$ cat src/rtl/pcs_rx_link_ctrl_if.sv
`default_nettype none
// ============================================================================
// Module   : pcs_rx_link_ctrl_if
// Brief    : Receive-side sync header / link status bundle for pcs_rx_link_ctrl
// Revision : 1.0
// ============================================================================
interface pcs_rx_link_ctrl_if #(
    parameter int HDR_WIDTH = 2
);
    logic [HDR_WIDTH-1:0] i_hdr;
    logic                 i_hdr_valid;
    logic                 i_block_lock;
    logic [1:0]           o_state;
    logic                 o_link_up;
    logic                 o_hi_ber;
    logic                 o_retrain;
    logic [7:0]           o_drop_cnt;

    modport slave (
        input  i_hdr, i_hdr_valid, i_block_lock,
        output o_state, o_link_up, o_hi_ber, o_retrain, o_drop_cnt
    );

    modport master (
        output i_hdr, i_hdr_valid, i_block_lock,
        input  o_state, o_link_up, o_hi_ber, o_retrain, o_drop_cnt
    );
endinterface
`default_nettype wire

$ cat src/rtl/pcs_rx_link_ctrl.sv
`default_nettype none
// ============================================================================
// Module   : pcs_rx_link_ctrl
// Brief    : PCS receive link controller: BER monitor, link qualify FSM, retrain
// Revision : 1.0
// ============================================================================
module pcs_rx_link_ctrl #(
    parameter int HDR_WIDTH       = 2,
    parameter int BER_WINDOW_CYC  = 19531,
    parameter int BER_THRESH      = 16,
    parameter int LINK_UP_HDRS    = 1024,
    parameter int RETRAIN_TIMEOUT = 65536
) (
    input  wire                      i_clk,
    input  wire                      i_reset,
    pcs_rx_link_ctrl_if.slave        bus
);
    localparam int TMR_W  = $clog2(BER_WINDOW_CYC) + 1;
    localparam int BAD_W  = $clog2(BER_THRESH) + 1;
    localparam int TMO_W  = $clog2(RETRAIN_TIMEOUT) + 1;
    localparam int QUAL_W = $clog2(LINK_UP_HDRS) + 1;

    localparam logic [TMR_W-1:0]  c_win_end  = TMR_W'(BER_WINDOW_CYC - 1);
    localparam logic [BAD_W-1:0]  c_thresh   = BAD_W'(BER_THRESH);
    localparam logic [TMO_W-1:0]  c_tmo_end  = TMO_W'(RETRAIN_TIMEOUT - 1);
    localparam logic [QUAL_W-1:0] c_qual_end = QUAL_W'(LINK_UP_HDRS - 1);

    typedef enum logic [1:0] {
        ST_DOWN      = 2'd0,
        ST_WAIT_LOCK = 2'd1,
        ST_QUALIFY   = 2'd2,
        ST_UP        = 2'd3
    } state_t;

    state_t              state_q, state_d;
    logic [TMR_W-1:0]    tmr_q, tmr_d;
    logic [BAD_W-1:0]    bad_q, bad_d;
    logic [TMO_W-1:0]    tmo_q, tmo_d;
    logic [QUAL_W-1:0]   qual_q, qual_d;
    logic [7:0]          drop_q, drop_d;
    logic                hi_ber_q, hi_ber_d;
    logic                retrain_q, retrain_d;
    logic                link_up_q, link_up_d;

    logic [HDR_WIDTH-1:0] w_hdr;
    logic                 w_sh_valid;
    logic                 w_good;
    logic                 w_invalid;
    logic                 w_lock;
    logic [BAD_W-1:0]     w_bad_nxt;

    assign w_hdr      = bus.i_hdr;
    assign w_sh_valid = ^w_hdr;
    assign w_good     = bus.i_hdr_valid & w_sh_valid;
    assign w_invalid  = bus.i_hdr_valid & ~w_sh_valid;
    assign w_lock     = bus.i_block_lock;
    // Count including this cycle's header, so the window-end evaluation sees it
    assign w_bad_nxt  = (w_invalid && (bad_q != c_thresh)) ? bad_q + BAD_W'(1) : bad_q;

    always_comb begin
        tmr_d    = tmr_q;
        bad_d    = bad_q;
        hi_ber_d = hi_ber_q;
        if (!w_lock) begin
            tmr_d    = '0;
            bad_d    = '0;
            hi_ber_d = 1'b0;
        end else if (tmr_q == c_win_end) begin
            tmr_d    = '0;
            bad_d    = '0;
            hi_ber_d = (w_bad_nxt == c_thresh);
        end else begin
            tmr_d = tmr_q + TMR_W'(1);
            bad_d = w_bad_nxt;
            if (w_bad_nxt == c_thresh) begin
                hi_ber_d = 1'b1;
            end
        end
    end

    always_comb begin
        state_d   = state_q;
        tmo_d     = '0;
        qual_d    = '0;
        retrain_d = 1'b0;
        drop_d    = drop_q;
        case (state_q)
            ST_DOWN: begin
                state_d = ST_WAIT_LOCK;
            end
            ST_WAIT_LOCK: begin
                if (w_lock) begin
                    state_d = ST_QUALIFY;
                end else if (tmo_q == c_tmo_end) begin
                    retrain_d = 1'b1;
                end else begin
                    tmo_d = tmo_q + TMO_W'(1);
                end
            end
            ST_QUALIFY: begin
                // Loss of lock / hi_ber outranks a completing good header
                if (!w_lock || hi_ber_q) begin
                    state_d = ST_WAIT_LOCK;
                end else if (w_good) begin
                    if (qual_q == c_qual_end) begin
                        state_d = ST_UP;
                    end else begin
                        qual_d = qual_q + QUAL_W'(1);
                    end
                end else begin
                    qual_d = qual_q;
                end
            end
            ST_UP: begin
                if (!w_lock || hi_ber_q) begin
                    state_d = ST_WAIT_LOCK;
                    if (drop_q != 8'hFF) begin
                        drop_d = drop_q + 8'd1;
                    end
                end
            end
            default: begin
                state_d = ST_DOWN;
            end
        endcase
        link_up_d = (state_d == ST_UP);
    end

    always_ff @(posedge i_clk) begin
        if (i_reset) begin
            state_q   <= ST_DOWN;
            tmr_q     <= '0;
            bad_q     <= '0;
            hi_ber_q  <= 1'b0;
            tmo_q     <= '0;
            qual_q    <= '0;
            retrain_q <= 1'b0;
            link_up_q <= 1'b0;
            drop_q    <= '0;
        end else begin
            state_q   <= state_d;
            tmr_q     <= tmr_d;
            bad_q     <= bad_d;
            hi_ber_q  <= hi_ber_d;
            tmo_q     <= tmo_d;
            qual_q    <= qual_d;
            retrain_q <= retrain_d;
            link_up_q <= link_up_d;
            drop_q    <= drop_d;
        end
    end

    assign bus.o_state    = state_q;
    assign bus.o_link_up  = link_up_q;
    assign bus.o_hi_ber   = hi_ber_q;
    assign bus.o_retrain  = retrain_q;
    assign bus.o_drop_cnt = drop_q;
endmodule
`default_nettype wire

$ cat src/flat_wrapper.sv
// flat-port wrapper written by rule: the top's interface ports become plain ports
module pcs_rx_link_ctrl_flat 
#(
    parameter int HDR_WIDTH       = 2,
    parameter int BER_WINDOW_CYC  = 19531,
    parameter int BER_THRESH      = 16,
    parameter int LINK_UP_HDRS    = 1024,
    parameter int RETRAIN_TIMEOUT = 65536
)
  (i_clk, i_reset, bus_i_hdr, bus_i_hdr_valid, bus_i_block_lock, bus_o_state, bus_o_link_up, bus_o_hi_ber, bus_o_retrain, bus_o_drop_cnt);
  pcs_rx_link_ctrl_if #(.HDR_WIDTH(HDR_WIDTH)) bus_i ();
  input  wire i_clk;
  input  wire i_reset;
  input wire logic [$bits(bus_i.i_hdr)-1:0] bus_i_hdr;
  input wire logic [$bits(bus_i.i_hdr_valid)-1:0] bus_i_hdr_valid;
  input wire logic [$bits(bus_i.i_block_lock)-1:0] bus_i_block_lock;
  output wire logic [$bits(bus_i.o_state)-1:0] bus_o_state;
  output wire logic [$bits(bus_i.o_link_up)-1:0] bus_o_link_up;
  output wire logic [$bits(bus_i.o_hi_ber)-1:0] bus_o_hi_ber;
  output wire logic [$bits(bus_i.o_retrain)-1:0] bus_o_retrain;
  output wire logic [$bits(bus_i.o_drop_cnt)-1:0] bus_o_drop_cnt;
  assign bus_i.i_hdr = bus_i_hdr;
  assign bus_i.i_hdr_valid = bus_i_hdr_valid;
  assign bus_i.i_block_lock = bus_i_block_lock;
  assign bus_o_state = bus_i.o_state;
  assign bus_o_link_up = bus_i.o_link_up;
  assign bus_o_hi_ber = bus_i.o_hi_ber;
  assign bus_o_retrain = bus_i.o_retrain;
  assign bus_o_drop_cnt = bus_i.o_drop_cnt;
  pcs_rx_link_ctrl #(.HDR_WIDTH(HDR_WIDTH), .BER_WINDOW_CYC(BER_WINDOW_CYC), .BER_THRESH(BER_THRESH), .LINK_UP_HDRS(LINK_UP_HDRS), .RETRAIN_TIMEOUT(RETRAIN_TIMEOUT)) u_core (.i_clk(i_clk), .i_reset(i_reset), .bus(bus_i));
endmodule
$ cat config.mk
export PLATFORM = asap7
export DESIGN_NAME = pcs_rx_link_ctrl_flat
export DESIGN_NICKNAME = d
export VERILOG_FILES = /design/src/rtl/pcs_rx_link_ctrl_if.sv /design/src/rtl/pcs_rx_link_ctrl.sv /design/src/flat_wrapper.sv
export SDC_FILE = /design/constraint.sdc
export NUM_CORES = 1
export LEC_CHECK = 0
export ABC_AREA = 1
export BUFFER_PORTS_ARGS = -buffer_cell BUFx2_ASAP7_75t_R
export CAP_MARGIN = 30
export CELL_PAD_IN_SITES_DETAIL_PLACEMENT = 1
export CELL_PAD_IN_SITES_GLOBAL_PLACEMENT = 2
export CORE_MARGIN = 2.5
export CORE_UTILIZATION = 40
export CORNER = BC
export DETAILED_ROUTE_END_ITERATION = 7
export PLACE_DENSITY = 0.77
export SLEW_MARGIN = 10
export SYNTH_ARGS = -nofsm -noshare
export SYNTH_HDL_FRONTEND = slang
export SYNTH_SLANG_ARGS = --single-unit
$ cat constraint.sdc
# times in ps, capacitances in fF
create_clock -name i_clk -period 275 [get_ports i_clk]
set_clock_uncertainty 20 [all_clocks]
set_input_delay 27.5 -clock i_clk [delete_from_list [all_inputs] [get_ports i_clk]]
set_output_delay 27.5 -clock i_clk [all_outputs]
set_load 10 [all_outputs]
$ cat asap7_excerpts/config.mk
# From asap7/config.mk (excerpt)
# The design's config.mk overrides what is set with ?=.
export DONT_USE_CELLS          = *x1p*_ASAP7* *xp*_ASAP7*
export DONT_USE_CELLS          += SDF* ICG*
export MIN_ROUTING_LAYER       ?= M2
export MIN_CLK_ROUTING_LAYER   ?= M4
export MAX_ROUTING_LAYER       ?= M7
$ cat asap7_excerpts/tech.lef
# From asap7/lef/asap7_tech_1x_201209.lef (excerpt)
LAYER M2
  TYPE ROUTING ;
  DIRECTION HORIZONTAL ;
  WIDTH 0.018 ;
  PITCH 0.045 0.036 ;
END M2
LAYER M3
  TYPE ROUTING ;
  DIRECTION VERTICAL ;
  PITCH 0.036 ;
  WIDTH 0.018 ;
END M3
LAYER M4
  TYPE ROUTING ;
  DIRECTION HORIZONTAL ;
  PITCH 0.048 ;
  WIDTH 0.024 ;
END M4
LAYER M5
  TYPE ROUTING ;
  DIRECTION VERTICAL ;
  PITCH 0.048 ;
  WIDTH 0.024 ;
END M5
LAYER M6
  TYPE ROUTING ;
  DIRECTION HORIZONTAL ;
  PITCH 0.064 ;
  WIDTH 0.032 ;
END M6
LAYER M7
  TYPE ROUTING ;
  DIRECTION VERTICAL ;
  PITCH 0.064 ;
  WIDTH 0.032 ;
  TYPE ROUTING ;
  DIRECTION VERTICAL ;
END M7
# From asap7/lef/asap7sc7p5t_28_R_1x_220121a.lef (excerpt)
SITE asap7sc7p5t
  CLASS CORE ;
  SIZE 0.054 BY 0.270 ;
END asap7sc7p5t
$ cat asap7_excerpts/setRC.tcl
# From asap7/setRC.tcl (excerpt)
# Resistance in kohm and capacitance in fF, per um of wire. Final timing uses extracted values instead.
set_layer_rc -layer M2 -resistance 4.62311E-02 -capacitance 1.84542E-01
set_layer_rc -layer M3 -resistance 3.63251E-02 -capacitance 1.53955E-01
set_layer_rc -layer M4 -resistance 2.03083E-02 -capacitance 1.89434E-01
set_layer_rc -layer M5 -resistance 1.93005E-02 -capacitance 1.71593E-01
set_layer_rc -layer M6 -resistance 1.18619E-02 -capacitance 1.76146E-01
set_layer_rc -layer M7 -resistance 1.25311E-02 -capacitance 1.47030E-01
set_wire_rc -signal -resistance 3.23151E-02 -capacitance 1.73323E-01
set_wire_rc -clock -resistance 5.13971E-02 -capacitance 1.44549E-01
$ cat asap7_excerpts/cells.lib
/* Excerpt of the cell library that the flow read, with its values unchanged. Cells: for some kinds
   of gate, the type with the most total area after synthesis of the first run. It also covers part
   of the worst setup path after layout of the first run. Some of that path's arcs have their delay
   table, in full. The other tables are samples, cut to their first index points. All files have the
   units and conditions of the first. Other cells, attributes and tables are omitted. */
/* asap7/lib/NLDM/asap7sc7p5t_SIMPLE_RVT_FF_nldm_211120.lib.gz */
library (asap7sc7p5t_SIMPLE_RVT_FF_nldm_250407) {
  delay_model : table_lookup;
  capacitive_load_unit (1,ff);
  leakage_power_unit : "1pW";
  time_unit : "1ps";
  voltage_unit : "1V";
  nom_temperature : 0;
  nom_voltage : 0.77;
  operating_conditions (FF_0.77_0) {
    process : 1;
    temperature : 0;
    voltage : 0.77;
  }
  lu_table_template (delay_template_7x7) {
    variable_1 : input_net_transition;
    variable_2 : total_output_net_capacitance;
  }
  power_lut_template (power_template_7x7) {
    variable_1 : input_transition_time;
    variable_2 : total_output_net_capacitance;
  }
  cell (NAND2x1_ASAP7_75t_R) {
    area : 0.08748;
    cell_leakage_power : 73.0228;
    leakage_power () {
      value : 73.0228;
    }
    pin (Y) {
      direction : output;
      function : "(!A) + (!B)";
    }
    pin (A) {
      direction : input;
      capacitance : 1.07898;
    }
    pin (B) {
      direction : input;
      capacitance : 1.08055;
    }
  }
  cell (NAND3x2_ASAP7_75t_R) {
    area : 0.2916;
    pin (Y) {
      direction : output;
      function : "(!A) + (!B) + (!C)";
      timing () {
        related_pin : "A";
        timing_sense : negative_unate;
        timing_type : combinational;
        cell_rise (delay_template_7x7) {
          index_1 ("5, 10, 20, 40, 80, 160, 320");
          index_2 ("1.44, 2.88, 5.76, 11.52, 23.04, 46.08, 92.16");
          values ( \
            "7.392, 9.57676, 13.6905, 21.5681, 37.0275, 67.7513, 129.097", \
            "8.98486, 11.1313, 15.2641, 23.216, 38.7518, 69.5128, 130.896", \
            "11.4915, 14.1875, 18.5609, 26.5269, 42.152, 73.013, 134.404", \
            "15.1197, 18.5901, 24.2868, 33.3329, 49.006, 79.9478, 141.451", \
            "20.6419, 25.1216, 32.5925, 44.3889, 62.7977, 93.9274, 155.492", \
            "29.4331, 35.2642, 44.9796, 60.3432, 84.5317, 121.562, 183.823", \
            "43.946, 51.5119, 64.055, 84.3568, 116.005, 164.605, 239.102" \
          );
        }
      }
    }
    pin (A) {
      direction : input;
      capacitance : 2.8911;
    }
    pin (B) {
      direction : input;
      capacitance : 2.82094;
    }
    pin (C) {
      direction : input;
      capacitance : 2.6173;
    }
  }
  cell (NOR2x1_ASAP7_75t_R) {
    area : 0.08748;
    cell_leakage_power : 45.8729;
    leakage_power () {
      value : 45.8729;
    }
    pin (Y) {
      direction : output;
      function : "(!A * !B)";
      internal_power () {
        related_pin : "B";
        rise_power (power_template_7x7) {
          index_1 ("5, 10");
          index_2 ("0.72, 1.44");
          values ( \
            "0.582777, 0.596245", \
            "0.567803, 0.578972" \
          );
        }
      }
    }
    pin (A) {
      direction : input;
      capacitance : 1.08944;
    }
    pin (B) {
      direction : input;
      capacitance : 1.10419;
    }
  }
  cell (NOR2x2_ASAP7_75t_R) {
    area : 0.1458;
    pin (Y) {
      direction : output;
      function : "(!A * !B)";
      timing () {
        related_pin : "A";
        timing_sense : negative_unate;
        timing_type : combinational;
        cell_fall (delay_template_7x7) {
          index_1 ("5, 10, 20, 40, 80, 160, 320");
          index_2 ("1.44, 2.88, 5.76, 11.52, 23.04, 46.08, 92.16");
          values ( \
            "6.93264, 8.73211, 12.1946, 18.9811, 32.4361, 59.2911, 112.931", \
            "8.44666, 10.2645, 13.7471, 20.5541, 34.041, 60.8854, 114.546", \
            "10.7156, 13.02, 16.8879, 23.7455, 37.2477, 64.1424, 117.774", \
            "13.7775, 16.8085, 21.8272, 29.9906, 43.7167, 70.5953, 124.258", \
            "17.9366, 21.8517, 28.4557, 39.1611, 55.9979, 83.5882, 137.283", \
            "23.6692, 28.6913, 37.2894, 51.4539, 73.5418, 107.884, 163.325", \
            "31.7071, 38.2692, 49.5177, 67.7089, 96.9505, 142.348, 211.687" \
          );
        }
      }
    }
    pin (A) {
      direction : input;
      capacitance : 2.10831;
    }
    pin (B) {
      direction : input;
      capacitance : 2.22658;
    }
  }
}
/* asap7/lib/NLDM/asap7sc7p5t_SEQ_RVT_FF_nldm_220123.lib */
library (asap7sc7p5t_SEQ_RVT_FF_nldm_220123) {
  power_lut_template (passive_power_template_7x1) {
    variable_1 : input_transition_time;
  }
  cell (DFFHQNx1_ASAP7_75t_R) {
    area : 0.2916;
    leakage_power () {
      value : 150.698;
    }
    pin (QN) {
      direction : output;
      function : "IQN";
    }
    pin (CLK) {
      direction : input;
      capacitance : 0.52201;
      internal_power () {
        when : "(!D * !QN)";
        fall_power (passive_power_template_7x1) {
          index_1 ("5, 10, 20");
          values ( \
            "0.729938, 0.724046, 0.718802" \
          );
        }
      }
    }
    pin (D) {
      direction : input;
      capacitance : 0.62135;
    }
    ff (IQN,IQNN) {
      clocked_on : "CLK";
      next_state : "!D";
    }
  }
}
* Word-level counts from Yosys, hierarchy flattened
Cells that the tools add are included.
** Storage, ports and cells
- Register bits :: 62
- Bits in latches :: 0
- Memory bits (writable) :: 0
- ROM bits :: 0
- Bits of input ports :: 6
- Output and inout bits :: 13
- Word-level logic and storage cells :: 53
- Memories kept :: 0
** Operators by class
- $add $sub $neg :: 5
- Multipliers :: 0
- Div/mod/pow operators :: 0
- Order comparisons :: 0
- Equality and inequality tests :: 10
- Shifts and indexed selects :: 0
- Muxes and demuxes :: 11
- Bitwise operators :: 6
- Reductions and logical operators :: 12
** Operators with widths (count)
- adder 17 x 1 -> 17 bit (second input constant) :: 1
- equality test 17 x 16 -> 1 bit (second input constant) :: 1
- adder 16 x 1 -> 16 bit (second input constant) :: 1
- equality test 16 x 15 -> 1 bit (second input constant) :: 1
- adder 11 x 1 -> 11 bit (second input constant) :: 1
- equality test 11 x 10 -> 1 bit (second input constant) :: 1
- two-way mux 11 bit :: 1
- two-way mux 2 bit :: 5
- OR reduction 3 bit :: 3
- adder 8 x 1 -> 8 bit (second input constant) :: 1
- != test 8 bit (second input constant) :: 1
- one-hot mux 2 bit (4 select lines) :: 1
- equality test 2 bit (second input constant) :: 3
- adder 5 x 1 -> 5 bit (second input constant) :: 1
- equality test 5 bit (second input constant) :: 1
- two-way mux 5 bit :: 1
- != test 5 bit (second input constant) :: 1
- inverter 1 bit :: 4
- OR reduction 4 bit :: 1
- two-way mux 1 bit :: 3
- AND reduction 3 bit :: 1
- AND 1 bit :: 2
- equality test 2 x 1 -> 1 bit (second input constant) :: 1
- logical NOT 2 bit :: 1
- 6 further kinds :: 6

* Longest topological paths before layout
Gate-level depths: netlist of the first run.
- Depth in word-level cells :: 8
- Gate-level depth with buffers :: 9
- Depth with buffers taken out :: 8

* Least setup slack after synthesis of the first run
Ideal clock, no wire load.
- Path type :: flip-flop to flip-flop
- Start :: register u_core.state_q[0], in the netlist u_core.bus.o_state[0]
- End :: register u_core.drop_q[0], in the netlist u_core.bus.o_drop_cnt[0]
- Library setup time :: 15.2 ps
- Data arrival time :: 190.8 ps
- Required time :: 239.8 ps
- Setup slack :: 48.9 ps
- Cell stages (with the launch flop) :: 8
- Clock period less this slack :: 226.1 ps
- Cells stage by stage :: DFFHQNx1 INVx1 NAND2x1 AO21x1 AOI21x1 INVx1 AO21x1 NOR2x1
** On the way
- Word-level cells in the longest chain between the ends :: 2
** RTL lines
- from (decl) :: RTL line pcs_rx_link_ctrl.sv:35 : state_t state_q, state_d;
- from (signal assigned) :: RTL line pcs_rx_link_ctrl.sv:141 : state_q <= state_d;
- equality test 2 bit :: RTL line pcs_rx_link_ctrl.sv:87 : case (state_q)
- AND reduction 3 bit (no source line)
- to (signal assigned) :: RTL line pcs_rx_link_ctrl.sv:149 : drop_q <= drop_d;
- to (decl) :: RTL line pcs_rx_link_ctrl.sv:40 : logic [7:0] drop_q, drop_d;
Every way passes these cells.
A chain may end at the register's enable or synchronous reset.

* Worst setup path after layout of the first run
- Start :: register u_core.tmo_q[0]
- End :: register u_core.tmo_q[1]
** On the way
- Word-level cells in the longest chain between the ends :: 2
- Elaborated cells on any way between the ends :: 3
** RTL lines
- from (decl) :: RTL line pcs_rx_link_ctrl.sv:38 : logic [TMO_W-1:0] tmo_q, tmo_d;
- from (signal assigned) :: RTL line pcs_rx_link_ctrl.sv:145 : tmo_q <= tmo_d;
- branches (longest 2 deep; another with adder 17 x 1 -> 17 bit)
Parallel ways; which one is timed is not known.

* The excerpt's cells in the synthesized netlist of the first run
** Cells by type
- DFFHQNx1 :: count 62, total area 18.079 um^2
- NOR2x1 :: count 62, total area 5.424 um^2
- NAND2x1 :: count 35, total area 3.062 um^2
- NOR2x2 :: count 12, total area 1.750 um^2
- NAND3x2 :: count 1, total area 0.292 um^2
- types not in the excerpt (21) :: count 211, total area 19.537 um^2
- all cells :: count 383, total area 48.143 um^2

* Cell delays on the worst setup path of the routed design of the first run
Extracted parasitics: loads include the wires, and delays are computed at the effective capacitance, not at the whole load.
** Start of the path
- Path type :: flip-flop to flip-flop
- Clock arrival at the launching flip-flop :: 45.2 ps
** Arc by arc
- DFFHQNx1 :: timing arc CLK -> QN, edges rise -> rise, input wire delay 0.0 ps, input slew 14.8 ps, output load 4.04 fF, cell delay 48.8 ps
- NOR2x2 :: timing arc A -> Y, edges rise -> fall, input wire delay 0.3 ps, input slew 33.4 ps, output load 3.82 fF, cell delay 17.0 ps
- NAND2x2 :: timing arc A -> Y, edges fall -> rise, input wire delay 0.3 ps, input slew 19.5 ps, output load 7.36 fF, cell delay 20.3 ps
- NOR3x2 :: timing arc A -> Y, edges rise -> fall, input wire delay 1.3 ps, input slew 29.6 ps, output load 6.62 fF, cell delay 19.9 ps
- NAND3x2 :: timing arc A -> Y, edges fall -> rise, input wire delay 0.9 ps, input slew 29.1 ps, output load 6.46 fF, cell delay 22.0 ps
- NOR2x2 :: timing arc B -> Y, edges rise -> fall, input wire delay 0.3 ps, input slew 30.8 ps, output load 3.12 fF, cell delay 13.5 ps
- NAND2x2 :: timing arc B -> Y, edges fall -> rise, input wire delay 0.2 ps, input slew 16.3 ps, output load 2.33 fF, cell delay 10.8 ps
- NAND2x2 :: timing arc B -> Y, edges rise -> fall, input wire delay 0.2 ps, input slew 17.3 ps, output load 29.59 fF, cell delay 31.9 ps
- NOR2x1 :: timing arc B -> Y, edges fall -> rise, input wire delay 11.0 ps, input slew 84.5 ps, output load 0.80 fF, cell delay 15.3 ps
** At the end point
- Data arrival time :: 259.3 ps
- Required time :: 289.4 ps
- Setup slack :: 30.0 ps

==> flow_metrics.tcl, run 1 <==
set metrics [dict create \
    outcome "completed" \
    crit_family "simple AND/OR/NAND/NOR gates" \
    clock_sinks 62 \
    dp_slack_ps 36.58 \
    drv_cap 0 \
    htree_levels 3 \
    grt_pass1_vias 2898 \
    fin_ws_ps 30.00 \
    routed_wl_um 722 \
    drv_slew 0 \
    rows 39 \
    grt_overflow 0 \
    crit_slowest_cell "DFFHQNx1" \
    place_congestion 0.4924 \
    die_h_um 15.97 \
    postCtsSetupBuffers 0 \
    syn-cell-area_um2 48.14 \
    drive_gt1_share_pct 27.62 \
    swShare_pct 23.46 \
    p_int_w 0.0005030 \
    crit_type "reg -> reg" \
    avgSynthCellArea_um2 0.1257 \
    vias 2829 \
    track_usage_pct 3.608 \
    power.total_w 0.0006573 \
    synthTopCellsByArea "DFFHQNx1, NOR2x1, NAND2x1, INVx1, XOR2x2" \
    hp-class "in -> reg" \
    cts_buffers 9 \
    nets 421 \
    clockRootBuffer "BUFx4" \
    place_hpwl_um 560.5 \
    cp.required_ps 289 \
    ys_ff_latch 62 \
    ys_types 26 \
    synth_nets 389 \
    viasPerCell 5.681 \
    worst_slew_pin_slew_ps 108.1 \
    grt_pass1_wl_um 1252 \
    ios 19 \
    synth_top_area_share_pct 37.55 \
    pwr-share-seq_pct 52.4 \
    critPathCaptureType "flop" \
    ant_nets 0 \
    finalSetupTns_ps 0 \
    clkPwrFrac_pct 41.7 \
    slew_headroom_pct 66.21 \
    leakagePower_nw 31.70 \
    fp.dieW_um 15.97 \
    ys_seq_area_share_pct 37.55 \
    core_area_um2 114.9 \
    rrSetupSlack_ps 30 \
    port_buffers 18 \
    cts_buffer_depth 2 \
    n_fill_cell 788 \
    yosysTopAreaCell "DFFHQNx1" \
    insertion_delay_ps 46 \
    num_antenna_cells 0 \
    yosys_warnings 1 \
    cp.arrival_ps 259 \
    final_util_pct 46.64 \
    rsz0062_at_grt "no" \
    fin_crit_sh_pct 89.09 \
    finalHoldViolCount 0 \
    comb_power_share_pct 6.0 \
    drtIter0Drc 36 \
    initial_core_util_pct 41.91 \
    path_clk_slew_ps 16 \
    grt_max_degree 16 \
    slowest_delay_ps 49 \
    path_cells "NOR2x2, NAND2x2, NOR3x2, NAND3x2, NOR2x2, NAND2x2, NAND2x2, NOR2x1" \
    path_common_cell "NAND2x2" \
    cp_max_fo 15 \
    period_needed_ps 245.0 \
    crit_buf_inv 0 \
    syn_inst 383 \
    netSwitchingPower_w 0.0001542 \
    power.density_mw_per_mm2 12270 \
    fmax_mhz 4082 \
    setup_viol 0 \
    ir_drop_uv 4029 \
    wire_per_inst_um 1.450 \
    critPathLaunchType "flop" \
    die_area_um2 255.0 \
    tritoncts "built" \
    drcViolationCount 0 \
    areaGrowthSynthToFinish_pct 11.27 \
    firstDrtPassIters 2 \
]
logic make-up after synthesis:
kind of cell,Yosys count,synth area share (%)
buffers and inverters,69,6.965
and+or+nand+nor,178,36.86
DFF,62,37.55
xor gates and xnor gates,20,6.663
AOI/OAI and AO/OA,54,11.96
final cells by class:
| class | instances | area, um^2 | area share (%) |
|---|---|---|---|
| multi-input combinational | 252 | 26.71 | 49.86 |
| sequential | 62 | 18.08 | 33.75 |
| inverter | 64 | 2.799 | 5.226 |
| tap | 78 | 2.274 | 4.246 |
| timing repair buffer | 26 | 1.910 | 3.566 |
| clock buffer | 14 | 1.648 | 3.076 |
| clock inverter | 2 | 0.1458 | 0.2722 |
flip-flops by register name, summed over array words and instances, names as in the netlist:
register / count
u_core.tmr_q: 16
u_core.bus.o_state: 2
u_core.qual_q: 11
u_core.bus.o_link_up: 1
u_core.bad_q: 5
u_core.bus.o_drop_cnt: 8
u_core.bus.o_hi_ber: 1
u_core.tmo_q: 17
u_core.bus.o_retrain: 1
metal layers:
layer | global-route usage [%] | vias to the layer above | wire, um
M6 | 0 | 0 | 0
M2 | 8.020 | 1509 | 344
M5 | 1.481 | 0 | 18
M4 | 1.291 | 19 | 30
M1 | - | 1254 | -
M3 | 6.803 | 47 | 328
M7 | 0 | - | 0
cell usage in the layout, fill, tap and decap left out, drive strengths merged:
cell     n
NOR2    74
AND4     5
AND3    25
AOI21   13
OR2      3
AND2    18
OAI21   14
OA211    1
NAND2   38
NOR3     4
NAND3    8
OA21    15
DFFHQN  62
XNOR2    6
OR4      2
XOR2    14
BUF     40
INV     66
AO21    11
AND5     1
power groups by stage:
stage / clock network (W) / registers [W] / logic, W
2_1_floorplan: 0 / 0.000356 / 0.0000331
3_3_place_gp: 0 / 0.000356 / 0.0000376
5_1_grt: 0.000289 / 0.000344 / 0.0000415
3_5_place_dp: 0 / 0.000356 / 0.0000379
4_1_cts: 0.000279 / 0.000344 / 0.0000398
6_report: 0.000274 / 0.000344 / 0.0000392
cells in the mapped netlist:
| cell type | count |
|---|---|
| OAI21x1 | 14 |
| AND2x2 | 18 |
| OR2x4 | 1 |
| OA211x2 | 1 |
| BUFx12f | 1 |
| OR4x1 | 2 |
| XNOR2x2 | 6 |
| AOI21x1 | 13 |
| NAND3x2 | 1 |
| AND3x1 | 25 |
| AO21x1 | 11 |
| AND5x1 | 1 |
| NOR3x2 | 1 |
| AND4x1 | 5 |
| NOR2x2 | 12 |
| NAND2x2 | 3 |
| NAND3x1 | 7 |
| NOR3x1 | 3 |
| INVx1 | 64 |
| DFFHQNx1 | 62 |
| NAND2x1 | 35 |
| BUFx2 | 4 |
| XOR2x2 | 14 |
| NOR2x1 | 62 |
| OA21x2 | 15 |
| OR2x2 | 2 |
final timing paths:
kind | from | endpoint | cells past startpoint
max | u_core.tmo_q[0] | u_core.tmo_q[1] | 8
min | bus_i_hdr_valid | u_core.qual_q[0] | 4
max reg2reg | u_core.tmo_q[0] | u_core.tmo_q[1] | 8
min reg2reg | u_core.tmr_q[10] | u_core.tmr_q[10] | 1
worst min-delay path, stage by stage:
cell,delay [ps]
BUFx2,10
BUFx2,16
AO21x1,15
AND3x1,12
metrics by stage:
stage / hold WS (ps) / instances / cell area [um^2]
after global placement: 19.19 / 475 / 51.26
final: 3.384 / 498 / 53.57
after detailed placement: 19.58 / 475 / 51.26
after CTS: 1.854 / 498 / 53.57
after floorplan: 17.73 / 383 / 48.14
after global routing: 2.597 / 498 / 53.57
repair_timing:
| item | 4_1_cts | 5_1_grt |
|---|---|---|
| setup endpoints to repair | 0 | 0 |
| hold endpoints to repair | 10 | 0 |
| resized for setup | 0 | 0 |
| hold buffers | 7 | 0 |
Note: power is estimated with default switching activity, not from simulation.
==> run 2, diff against run 1 <==
--- a/config.mk
+++ b/config.mk
@@ -8,13 +8,12 @@
 export ABC_AREA = 1
 export BUFFER_PORTS_ARGS = -buffer_cell BUFx2_ASAP7_75t_R
 export CAP_MARGIN = 30
-export CELL_PAD_IN_SITES_DETAIL_PLACEMENT = 1
-export CELL_PAD_IN_SITES_GLOBAL_PLACEMENT = 2
+export CORE_ASPECT_RATIO = 0.6
 export CORE_MARGIN = 2.5
-export CORE_UTILIZATION = 40
+export CORE_UTILIZATION = 45
 export CORNER = BC
 export DETAILED_ROUTE_END_ITERATION = 7
-export PLACE_DENSITY = 0.77
+export PLACE_DENSITY = 0.61
 export SLEW_MARGIN = 10
 export SYNTH_ARGS = -nofsm -noshare
 export SYNTH_HDL_FRONTEND = slang
==> flow_metrics.tcl, run 2 (synthesized netlist as in run 1, its figures left out) <==
set metrics [dict create \
    outcome "completed" \
    cp.required_ps 288 \
    cts_buffers 9 \
    wire_per_inst_um 1.476 \
    hp-class "in -> reg" \
    critPathLaunchType "flop" \
    initial_core_util_pct 47.94 \
    rsz0062_at_grt "no" \
    nets 422 \
    path_common_cell "NAND2x2" \
    drv_slew 0 \
    crit_slowest_cell "DFFHQNx1" \
    slowest_delay_ps 49 \
    rows 28 \
    clockRootBuffer "BUFx4" \
    biggestRegsByFlops "u_core.tmo_q: 17 flops, u_core.tmr_q: 16 flops, u_core.qual_q: 11 flops" \
    crit_type "reg -> reg" \
    clock_sinks 62 \
    port_buffers 18 \
    n_fill_cell 536 \
    cp.arrival_ps 254 \
    die_area_um2 238.8 \
    num_antenna_cells 0 \
    worst_slew_pin_slew_ps 103.0 \
    core_area_um2 100.4 \
    ant_nets 0 \
    path_cells "NOR2x2, NAND2x2, NOR3x2, NAND3x2, NOR2x2, NAND2x2, NAND2x2, NOR2x1" \
    track_usage_pct 3.812 \
    grt_pass1_vias 2611 \
    place_congestion 0.5190 \
    setup_viol 0 \
    die_h_um 13.01 \
    postCtsSetupBuffers 0 \
    rrSetupSlack_ps 34 \
    firstDrtPassIters 3 \
    largest_reg_flops 17 \
    insertion_delay_ps 46 \
    ios 19 \
    grt_pass1_wl_um 1182 \
    grt_overflow 0 \
    critPathCaptureType "flop" \
    mostFrequentLayoutCell "INVx1" \
    top_register "u_core.tmo_q" \
    place_hpwl_um 545.1 \
    tritoncts "built" \
    period_needed_ps 241.2 \
    routed_wl_um 704 \
    path_clk_slew_ps 15 \
    leakagePower_nw 32.07 \
    finalSetupTns_ps 0 \
    areaGrowthSynthToFinish_pct 10.63 \
    slew_headroom_pct 67.83 \
    drcViolationCount 0 \
    cts_buffer_depth 2 \
    drive_gt1_share_pct 27.79 \
    ir_drop_uv 3395 \
    vias 2778 \
    fp.dieW_um 18.35 \
    fin_crit_sh_pct 87.70 \
    grt_max_degree 16 \
    mostFrequentLayoutCells "INVx1, NOR2x1, DFFHQNx1, NAND2x1, BUFx2" \
    drtIter0Drc 45 \
    viasPerCell 5.824 \
    cts_resized 0 \
    htree_levels 3 \
    finalHoldViolCount 0 \
    cp_max_fo 15 \
    drv_cap 0 \
    holdWs_ps 3.005 \
    power.density_mw_per_mm2 12920 \
    fmax_mhz 4146 \
]
## run 2: layout make-up
cell class	count	area, um^2	area share, %
repair buffers	27	1.997	3.750
clock buffers	15	1.968	3.696
multi-input cells	252	26.71	50.15
well taps	56	1.633	3.066
clock inverters	1	0.07290	0.1369
inverters	64	2.799	5.256
flip-flops and latches	62	18.08	33.94
## run 2: critical path, delay by kind of cell, from the launching register on
family,cells,cell delay [ps]
and+or+nand+nor,8,153
DFF,1,49
## run 2: what timing repair did
action | CTS | global route
hold endpoints to repair | 10 | 0
endpoints found under the setup margin | 0 | 0
hold buffers | 7 | 0
## run 2: report_power, final
part / switching, W / internal (W) / total, W
Combinational: 0.0000262 / 0.0000134 / 0.0000396
Clock: 0.000125 / 0.000179 / 0.000304
Sequential: 0.00000256 / 0.000342 / 0.000344
## run 2: per-stage QoR
stage	power (W)	instance area, um^2	utilization (%)	setup WS [ps]	std cells
finish	0.0006880	53.26	53.03	33.83	477
global route	0.0007048	53.26	53.03	24.02	477
CTS	0.0006930	53.26	53.03	34.72	477
detailed placement	0.0003943	50.71	50.49	37.57	454
global placement	0.0003942	50.71	50.49	40.84	454
floorplan	0.0003892	48.14	-	48.93	383
## run 2: path summary, 6_finish.rpt
| check | cells past startpoint | from | to |
|---|---|---|---|
| worst max register to register | 8 | u_core.tmo_q[0] | u_core.tmo_q[13] |
| worst max-delay path | 8 | u_core.tmo_q[0] | u_core.tmo_q[13] |
| worst min-delay path | 4 | bus_i_hdr_valid | u_core.qual_q[0] |
| worst min register to register | 1 | u_core.tmr_q[10] | u_core.tmr_q[10] |
## run 2: per-layer routing
metal	up-vias	global-route usage [%]	routed length, um
M5	0	1.003	12
M3	71	5.926	270
M6	0	0	0
M1	1256	-	-
M7	-	0	0
M4	16	1.891	46
M2	1435	9.831	375
==> run 3, diff against run 2 <==
==> constraint.sdc (replaced) <==
# times in ps, capacitances in fF
create_clock -name i_clk -period 313 [get_ports i_clk]
set_clock_uncertainty 20 [all_clocks]
set_input_delay 31.3 -clock i_clk [delete_from_list [all_inputs] [get_ports i_clk]]
set_output_delay 31.3 -clock i_clk [all_outputs]
set_load 10 [all_outputs]
==> flow_metrics.tcl, run 3 (synthesized netlist as in run 1, its figures left out) <==
set metrics [dict create \
    outcome "completed" \
    tritoncts "built" \
    grt_pass1_vias 2570 \
    min_from "i_reset" \
    rows 28 \
    power.density_mw_per_mm2 11060 \
    initial_core_util_pct 47.94 \
    areaGrowthSynthToFinish_pct 9.631 \
    clkPwrFrac_pct 42.4 \
    top_register "u_core.tmo_q" \
    setup_viol 0 \
    pwr-share-seq_pct 51.8 \
    holdWs_ps 2.016 \
    path_clk_slew_ps 16 \
    holdPathStages 4 \
    wire_per_inst_um 1.484 \
    clockRootBuffer "BUFx4" \
    port_buffers 18 \
    drcViolationCount 0 \
    cts_buffers 9 \
    largest_reg_flops 17 \
    die_h_um 13.01 \
    mostFrequentLayoutCell "INVx1" \
    period_needed_ps 239.5 \
    drtIter0Drc 26 \
    core_area_um2 100.4 \
    crit_start "u_core.tmo_q[0]" \
    netSwitchingPower_w 0.0001351 \
    postCtsSetupBuffers 0 \
    track_usage_pct 3.786 \
    routed_wl_um 702 \
    hold_buffers 4 \
    placed_area_um2 50.62 \
    cts_buffer_depth 2 \
    critPathCaptureType "flop" \
    ios 19 \
    place_congestion 0.5186 \
    leakagePower_nw 31.62 \
    hp-class "in -> reg" \
    cp.required_ps 328 \
    finalHoldViolCount 0 \
    cp.arrival_ps 255 \
    clock_sinks 62 \
    viasPerCell 5.899 \
    comb_power_share_pct 5.8 \
    fin_crit_sh_pct 76.50 \
    drive_gt1_share_pct 27.10 \
    drv_slew 0 \
    vias 2790 \
    cp_max_fo 15 \
    finalInstanceArea_um2 52.78 \
    swShare_pct 23.15 \
    final_util_pct 52.56 \
    htree_levels 3 \
    nets 418 \
    drv_cap 0 \
    ant_nets 0 \
    die_area_um2 238.8 \
    mostFrequentLayoutCells "INVx1, NOR2x1, DFFHQNx1, NAND2x1, AND3x1" \
    critPathLaunchType "flop" \
    fmax_mhz 4176 \
    firstDrtPassIters 2 \
    place_hpwl_um 545.4 \
    rr_startpoint "u_core.tmo_q[0]" \
    grt_pass1_wl_um 1171 \
    biggestRegsByFlops "u_core.tmo_q: 17 flops, u_core.tmr_q: 16 flops, u_core.qual_q: 11 flops" \
    num_antenna_cells 0 \
    power.total_w 0.0005837 \
    rsz0062_at_grt "no" \
    reg2reg_depth 8 \
    cts_resized 0 \
    grt_overflow 0 \
    n_fill_cell 534 \
    grt_max_degree 16 \
    slew_headroom_pct 68.56 \
    insertion_delay_ps 46 \
    p_int_w 0.0004485 \
    crit_type "reg -> reg" \
    fp.dieW_um 18.35 \
    worst_slew_pin_slew_ps 100.6 \
    ir_drop_uv 2807 \
    finalSetupTns_ps 0 \
]
==> run 3: path summary, 6_finish.rpt <==
kind	end	slack (ps)
setup / recovery	u_core.tmo_q[0]	74
hold / removal	u_core.bus.o_link_up	2
setup reg to reg	u_core.tmo_q[0]	74
hold reg to reg	u_core.tmr_q[10]	20
==> run 3: routing by layer <==
metal | vias up | track usage (%) | share of wire, % | wire length (um)
M1 | 1248 | - | - | -
M2 | 1470 | 10.17 | 56 | 390
M3 | 56 | 5.464 | 37 | 260
M4 | 16 | 1.842 | 5.3 | 37
M5 | 0 | 1.107 | 2.0 | 14
M6 | 0 | 0 | 0 | 0
M7 | - | 0 | 0 | 0
==> run 3: final cells by class <==
class                   instances  area, um^2  area share [%]
multi-input cells             252       26.71           50.61
repair buffers                 23       1.691           3.204
inverters                      64       2.799           5.304
clock buffers                  15       1.764           3.343
flip-flops and latches         62       18.08           34.25
clock inverters                 1      0.1021          0.1934
well taps                      56       1.633           3.094
==> run 3: per-stage QoR <==
| step | instances | setup WS, ps |
|---|---|---|
| after floorplan | 383 | 86.93 |
| after global placement | 453 | 79.45 |
| after detailed placement | 453 | 76.17 |
| after CTS | 473 | 73.52 |
| after global routing | 473 | 62.76 |
| final | 473 | 73.55 |
==> run 3: power by group through the flow <==
stage / registers, W / logic [W] / clock network (W)
4_1_cts: 0.000302 / 0.0000343 / 0.000252
2_1_floorplan: 0.000313 / 0.0000291 / 0
3_3_place_gp: 0.000313 / 0.0000331 / 0
5_1_grt: 0.000302 / 0.0000357 / 0.000261
6_report: 0.000302 / 0.0000339 / 0.000247
3_5_place_dp: 0.000313 / 0.0000331 / 0
==> run 3: critical path: stages (launching register included) <==
cell	delay [ps]
DFFHQNx1	49
NOR2x2	17
NAND2x2	20
NOR3x2	20
NAND3x2	22
NOR2x2	14
NAND2x2	11
NAND2x2	36
NOR2x1	14
